<file path="src/rtl/vga_pixel_prefetch_pkg.sv">
// rtl/vga_pixel_prefetch_pkg.sv - shared types and constants for the VGA pixel prefetch stage
package vga_pixel_prefetch_pkg;

    typedef enum logic [1:0] {
        ST_IDLE    = 2'd0,
        ST_REQ     = 2'd1,
        ST_WAIT    = 2'd2,
        ST_DISCARD = 2'd3
    } fetch_state_t;

    localparam int H_ACTIVE        = 640;
    localparam int V_ACTIVE        = 480;
    localparam int FRAME_WORDS_VGA = H_ACTIVE * V_ACTIVE;
    localparam int INDEX_W         = 19;

    localparam logic [15:0] UNDERFLOW_COLOR = 16'hF800;

    // Word address of a frame index; the 24-bit sum wraps at the top of DDR.
    function automatic logic [23:0] frame_addr(input logic [23:0] base, input logic [INDEX_W-1:0] index);
        return base + {{(24-INDEX_W){1'b0}}, index};
    endfunction

endpackage

</file>
<file path="src/rtl/vga_pixel_prefetch_pixel_fifo.sv">
// rtl/vga_pixel_prefetch_pixel_fifo.sv - single-clock pixel FIFO with registered read data
module vga_pixel_prefetch_pixel_fifo #(
    parameter int DW = 16,
    parameter int AW = 4
) (
    input  logic          clk,
    input  logic          rst,
    input  logic          flush,
    input  logic          wr,
    input  logic [DW-1:0] wdata,
    input  logic          rd,
    output logic [DW-1:0] rdata,
    output logic [AW:0]   level,
    output logic          empty,
    output logic          full
);

    logic [DW-1:0] mem [2**AW];
    logic [AW-1:0] wr_ptr;
    logic [AW-1:0] rd_ptr;
    logic          do_rd;
    logic          do_wr;

    // A read of an empty FIFO is a no-op, so a same-cycle write into an empty FIFO is kept.
    assign empty = (level == '0);
    assign full  = (level == (AW+1)'(2**AW));
    assign do_rd = rd && !empty;
    assign do_wr = wr && (!full || do_rd);

    // Storage array, no reset needed.
    always_ff @(posedge clk) begin
        if (do_wr && !flush) begin
            mem[wr_ptr] <= wdata;
        end
    end

    // Pointers, occupancy and the registered head word.
    always_ff @(posedge clk or posedge rst) begin
        if (rst) begin
            wr_ptr <= '0;
            rd_ptr <= '0;
            level  <= '0;
            rdata  <= '0;
        end else if (flush) begin
            wr_ptr <= '0;
            rd_ptr <= '0;
            level  <= '0;
        end else begin
            if (do_wr) begin
                wr_ptr <= wr_ptr + 1'b1;
            end
            if (do_rd) begin
                rd_ptr <= rd_ptr + 1'b1;
                rdata  <= mem[rd_ptr];
            end
            level <= level + (AW+1)'(do_wr) - (AW+1)'(do_rd);
        end
    end

endmodule

</file>
<file path="src/rtl/vga_pixel_prefetch.sv">
// rtl/vga_pixel_prefetch.sv - DDR frame buffer prefetcher feeding VGA scan-out
module vga_pixel_prefetch
    import vga_pixel_prefetch_pkg::*;
#(
    parameter logic [23:0] FRAME_BASE  = 24'h000000,
    parameter int          FRAME_WORDS = FRAME_WORDS_VGA,
    parameter int          FIFO_AW     = 4,
    parameter int          TIMEOUT     = 63
) (
    input  logic               clk133_p,
    input  logic               rst,
    input  logic               frameStart,
    output logic               readRequest,
    output logic [23:0]        readAddress,
    input  logic               readValid,
    input  logic [15:0]        readData,
    input  logic               pixelRead,
    output logic [15:0]        pixelData,
    output logic [FIFO_AW:0]   fifoLevel,
    output logic               underflow,
    output logic               frameDone
);

    localparam logic [INDEX_W-1:0] LAST_INDEX = INDEX_W'(FRAME_WORDS);
    localparam logic [7:0]         TO_LIMIT   = 8'(TIMEOUT);

    fetch_state_t       state;
    logic [INDEX_W-1:0] index;
    logic [7:0]         tcnt;
    logic               fifo_wr;
    logic               fifo_rd;
    logic               fifo_empty;
    logic               fifo_full;
    logic [15:0]        fifo_rdata;
    logic               pix_uf;

    // frameStart wins over any same-cycle write or read.
    assign fifo_wr   = (state == ST_WAIT) && readValid && !frameStart;
    assign fifo_rd   = pixelRead && !frameStart;
    assign pixelData = pix_uf ? UNDERFLOW_COLOR : fifo_rdata;

    vga_pixel_prefetch_pixel_fifo #(
        .DW (16),
        .AW (FIFO_AW)
    ) u_pixel_fifo (
        .clk   (clk133_p),
        .rst   (rst),
        .flush (frameStart),
        .wr    (fifo_wr),
        .wdata (readData),
        .rd    (fifo_rd),
        .rdata (fifo_rdata),
        .level (fifoLevel),
        .empty (fifo_empty),
        .full  (fifo_full)
    );

    // Fetch FSM: one outstanding single-word read, reissued on timeout.
    always_ff @(posedge clk133_p or posedge rst) begin
        if (rst) begin
            state       <= ST_IDLE;
            index       <= '0;
            tcnt        <= '0;
            readRequest <= 1'b0;
            readAddress <= FRAME_BASE;
            frameDone   <= 1'b1;
        end else begin
            readRequest <= 1'b0;
            if (frameStart) begin
                index     <= '0;
                frameDone <= 1'b0;
                case (state)
                    ST_IDLE:    state <= ST_IDLE;
                    // The request pulse is already out, so its reply must be dropped.
                    ST_REQ: begin
                        tcnt  <= '0;
                        state <= ST_DISCARD;
                    end
                    default:    state <= ST_DISCARD;
                endcase
            end else begin
                case (state)
                    ST_IDLE: begin
                        if (!frameDone && !fifo_full) begin
                            state       <= ST_REQ;
                            readRequest <= 1'b1;
                            readAddress <= frame_addr(FRAME_BASE, index);
                        end
                    end
                    ST_REQ: begin
                        tcnt  <= '0;
                        state <= ST_WAIT;
                    end
                    ST_WAIT: begin
                        if (readValid) begin
                            index <= index + 1'b1;
                            if (index + 1'b1 == LAST_INDEX) begin
                                frameDone <= 1'b1;
                            end
                            state <= ST_IDLE;
                        end else if (tcnt + 8'd1 == TO_LIMIT) begin
                            state       <= ST_REQ;
                            readRequest <= 1'b1;
                        end else begin
                            tcnt <= tcnt + 8'd1;
                        end
                    end
                    default: begin
                        if (readValid || (tcnt + 8'd1 == TO_LIMIT)) begin
                            state <= ST_IDLE;
                        end else begin
                            tcnt <= tcnt + 8'd1;
                        end
                    end
                endcase
            end
        end
    end

    // Sticky underflow flag and the per-read source select for pixelData.
    always_ff @(posedge clk133_p or posedge rst) begin
        if (rst) begin
            underflow <= 1'b0;
            pix_uf    <= 1'b0;
        end else if (frameStart) begin
            underflow <= 1'b0;
        end else if (pixelRead) begin
            if (fifo_empty) begin
                underflow <= 1'b1;
                pix_uf    <= 1'b1;
            end else begin
                pix_uf <= 1'b0;
            end
        end
    end

endmodule
</file>
<file path="config.mk">
export PLATFORM = asap7
export DESIGN_NAME = vga_pixel_prefetch
export DESIGN_NICKNAME = d
export VERILOG_FILES = /design/src/rtl/vga_pixel_prefetch_pkg.sv /design/src/rtl/vga_pixel_prefetch_pixel_fifo.sv /design/src/rtl/vga_pixel_prefetch.sv
export SDC_FILE = /design/constraint.sdc
export NUM_CORES = 1
export LEC_CHECK = 0
export ABC_AREA = 1
export BUFFER_PORTS_ARGS = -buffer_cell BUFx3_ASAP7_75t_R
export CORE_ASPECT_RATIO = 0.7
export CORE_MARGIN = 1
export CORE_UTILIZATION = 55
export CORNER = BC
export CTS_CLUSTER_DIAMETER = 8
export DETAILED_ROUTE_END_ITERATION = 8
export PLACE_DENSITY = 0.73
export SYNTH_ARGS = -nofsm -noshare
export SYNTH_HDL_FRONTEND = slang
export SYNTH_SLANG_ARGS = --single-unit
</file>
<file path="constraint.sdc">
# times in ps, capacitances in fF
create_clock -name clk133_p -period 410 [get_ports clk133_p]
set_input_delay 41 -clock clk133_p [delete_from_list [all_inputs] [get_ports clk133_p]]
set_output_delay 41 -clock clk133_p [all_outputs]
set_load 5 [all_outputs]
</file>
==> results.py <==
metrics = {
    "run_status": {
        "status": "finished, final reports clean",
    },
    "yosys": {
        "synth_warnings": 1,
        "syn_area_per_cell_um2": 0.133,
        "syn_area_um2": 242,
        "yosys-top-cells-area": "DFFHQNx1 (31%), DFFASRHQNx1 (13%), AO21x1 (12%)",
        "yosysTopAreaCellShare_pct": 30.9,
        "synth_ff_type": "DFFHQNx1",
        "ys_top_cells_by_count": "AO21x1 (344), DFFHQNx1 (256), INVx1 (253), OAI21x1 (208), NOR2x1 (131)",
        "synthCells": 1819,
        "synthDistinctLibCells": 39,
        "synth_area_leader_cell": "DFFHQNx1",
        "seq_area_frac_synth_pct": 43.5,
        "async_reset_ff_share_pct": 24.0,
        "yosysMostFrequentCell": "AO21x1",
        "ys_ff_latch": 337,
    },
    "sta": {
        "hold_viol": 0,
        "max_clock_freq_ghz": 3.05,
        "grt_setup_unrepaired": "no",
        "fin_setup_tns_ps": 0,
        "period_share_pct": 79.9,
        "setup_viol": 0,
        "maxSlewHeadroom_pct": 41.6,
        "tightestPinTransition_ps": 187,
        "slew_viol_final": 0,
        "fin_skew_ps": 8.60,
        "fin_crit_ps": 327,
    },
    "critical_path": {
        "cp-end-kind": "flop",
        "r2r_cells": 10,
        "reg2reg_to": "u_pixel_fifo.mem[4][9]",
        "worstPathArrival_ps": 388,
        "cp_max_fo": 51,
        "r2r_start": "u_pixel_fifo.level[2]",
        "r2r_slack_ps": 83,
        "worstPathRequired_ps": 471,
        "crit_type": "flop to flop",
        "startpoint_type": "flop",
    },
    "worst_hold_path": {
        "hp-start": "readData[12]",
        "min_to": "u_pixel_fifo.mem[7][12]",
        "hold_path_class": "primary input to flop",
        "hold_path_depth": 3,
    },
    "placed_design": {
        "dp_cells": 1982,
        "gp_congestion": 0.584,
        "port_buffers": 63,
        "dpl.hpwl_um": 3500,
    },
    "finish": {
        "fillers": 2259,
        "stdcell_count": 2047,
        "syn_to_final_growth_pct": 5.60,
        "diodes": 0,
        "final_nets": 1929,
        "layout-drive-gt1-share_pct": 15.2,
    },
    "detailed_routing": {
        "vias": 16685,
        "wl_per_cell_um": 2.58,
        "detail_route.first_pass.iterations": 5,
        "routed_wl_um": 5280,
        "dr.first_iter.drc_count": 497,
        "wl_m4_um": 715,
        "drc": 0,
        "top_layer": "M5",
        "ant_nets": 0,
        "m3RoutedLength_um": 2290,
        "wl_m2_um": 2170,
        "routed_via_density": 8.15,
    },
    "clock_tree": {
        "ctsHoldBuffers": 30,
        "cts_tree": "done",
        "cts_root_buf": "BUFx8",
        "clock_sinks": 337,
        "path_clk_slew_ps": 16,
        "h-tree-depth": 1,
        "cts_setup_buffers": 0,
        "cts-resized-gates": 0,
        "numCtsBuffers": 18,
        "clock_path_buffers": 3,
        "clk_latency_ps": 70,
    },
    "global_routing": {
        "overflow": 0,
        "grt_pass1_wl_um": 8080,
        "grt_max_degree": 82,
        "first_global_vias": 14441,
        "grt.total_usage_pct": 11.9,
    },
    "power": {
        "power.leakage_nw": 156,
        "ir_drop_uv": 6290,
        "p_per_area_nw_per_um2": 13600,
    },
    "die": {
        "coreArea_um2": 432,
        "initial_core_util_pct": 56.0,
        "die_area_um2": 529,
        "die_x_um": 27.1,
        "rows": 64,
        "die_h_um": 19.5,
        "io_pins": 69,
    },
    "flow_run": {
        "maxCapViolCount": 0,
    },
}
-- through the flow --
step	hold WS (ps)	utilization (%)	power (W)	setup slack, ps	area (µm²)
3_5_place_dp	38.2	56.8	0.00256	89.6	245
6_report	3.98	59.1	0.00347	82.6	256
4_1_cts	0.0450	59.1	0.00347	94.5	255
2_1_floorplan	36.9	-	0.00240	138	246
5_1_grt	0.938	59.1	0.00355	75.9	256
3_3_place_gp	38.2	56.8	0.00255	95.3	245
-- kinds of logic after synthesis --
| kind of cell | after synthesis | synth area share, % |
|---|---|---|
| compound gates | 727 | 31.9 |
| xor+xnor | 9 | 0.597 |
| fa+ha+maj | 1 | 0.0844 |
| buf+inv | 398 | 9.95 |
| flops | 337 | 43.5 |
| other cells | 2 | 0.0362 |
| simple gates | 345 | 13.9 |
-- cell type report --
cell class	count	area, µm²	share of cell area [%]
Multi-Input combinational cell	1082	112	44.0
Sequential cell	337	105	41.2
Inverter	255	11.2	4.40
Timing Repair Buffer	127	11.1	4.34
Clock buffer	27	6.93	2.71
Tie cell	86	3.76	1.47
Tap cell	128	3.73	1.46
Clock inverter	5	0.962	0.377
-- report_power, final --
| group | switching (W) | internal (W) | total [W] |
|---|---|---|---|
| clock network | 0.000455 | 0.000482 | 0.000937 |
| logic | 0.000572 | 0.000432 | 0.00100 |
| registers | 0.000128 | 0.00140 | 0.00153 |
-- layout by cell type (no fill, tap or decap), types with 4 or more instances in the layout --
cell and n:
OAI21x1 208, TIELOx1 5, AOI21x1 30, AO221x1 56, BUFx2 36, XOR2x2 8, BUFx6f 8, OA21x2 40
AND2x2 12, AO21x1 344, AND4x1 6, OA211x2 15, NOR2x1 131, DFFASRHQNx1 81, BUFx12 4, BUFx16f 16
AOI221x1 11, AND3x1 30, NAND2x1 107, TIEHIx1 81, NAND3x1 5, NAND2x2 44, INVx1 251, AO22x1 5
DFFHQNx1 256, AO32x1 10, AOI22x1 5, BUFx3 86
-- worst max-delay path, stage by stage (launching register included) --
cell         delay, ps
DFFASRHQNx1         55
AND2x4              23
NAND2x2             10
NOR2x2              12
AND2x4              19
AOI21x1             27
AND3x1              34
BUFx6f              29
NAND2x2             47
NAND2x1             23
OAI21x1             11
-- state kept, by name, indices dropped and copies added, names as in the netlist --
signal and flops:
u_pixel_fifo.mem 256, index 19, readAddress 19, u_pixel_fifo.rdata 16, tcnt 8, u_pixel_fifo.level 5
u_pixel_fifo.rd_ptr 4, u_pixel_fifo.wr_ptr 4, state 2, frameDone 1, pix_uf 1, readRequest 1
underflow 1
-- worst max-delay path by stage --
stage,start,to,cells after the start
4_1_cts,u_pixel_fifo.level[2],u_pixel_fifo.mem[10][10],9
3_3_place_gp,frameStart,u_pixel_fifo.mem[10][10],10
2_1_floorplan,u_pixel_fifo.level[2],u_pixel_fifo.level[4],12
6_report,u_pixel_fifo.level[2],u_pixel_fifo.mem[4][9],10
3_5_place_dp,frameStart,u_pixel_fifo.mem[10][15],10
5_1_grt,u_pixel_fifo.level[2],u_pixel_fifo.mem[4][9],10
-- routing by layer --
| metal | track usage [%] | up-vias |
|---|---|---|
| M1 | - | 6116 |
| M2 | 32.5 | 9286 |
| M3 | 21.4 | 1188 |
| M4 | 2.98 | 95 |
| M5 | 1.38 | 0 |
| M6 | 0 | 0 |
| M7 | 0 | - |
No activity file was read; power rests on OpenSTA's default activity.
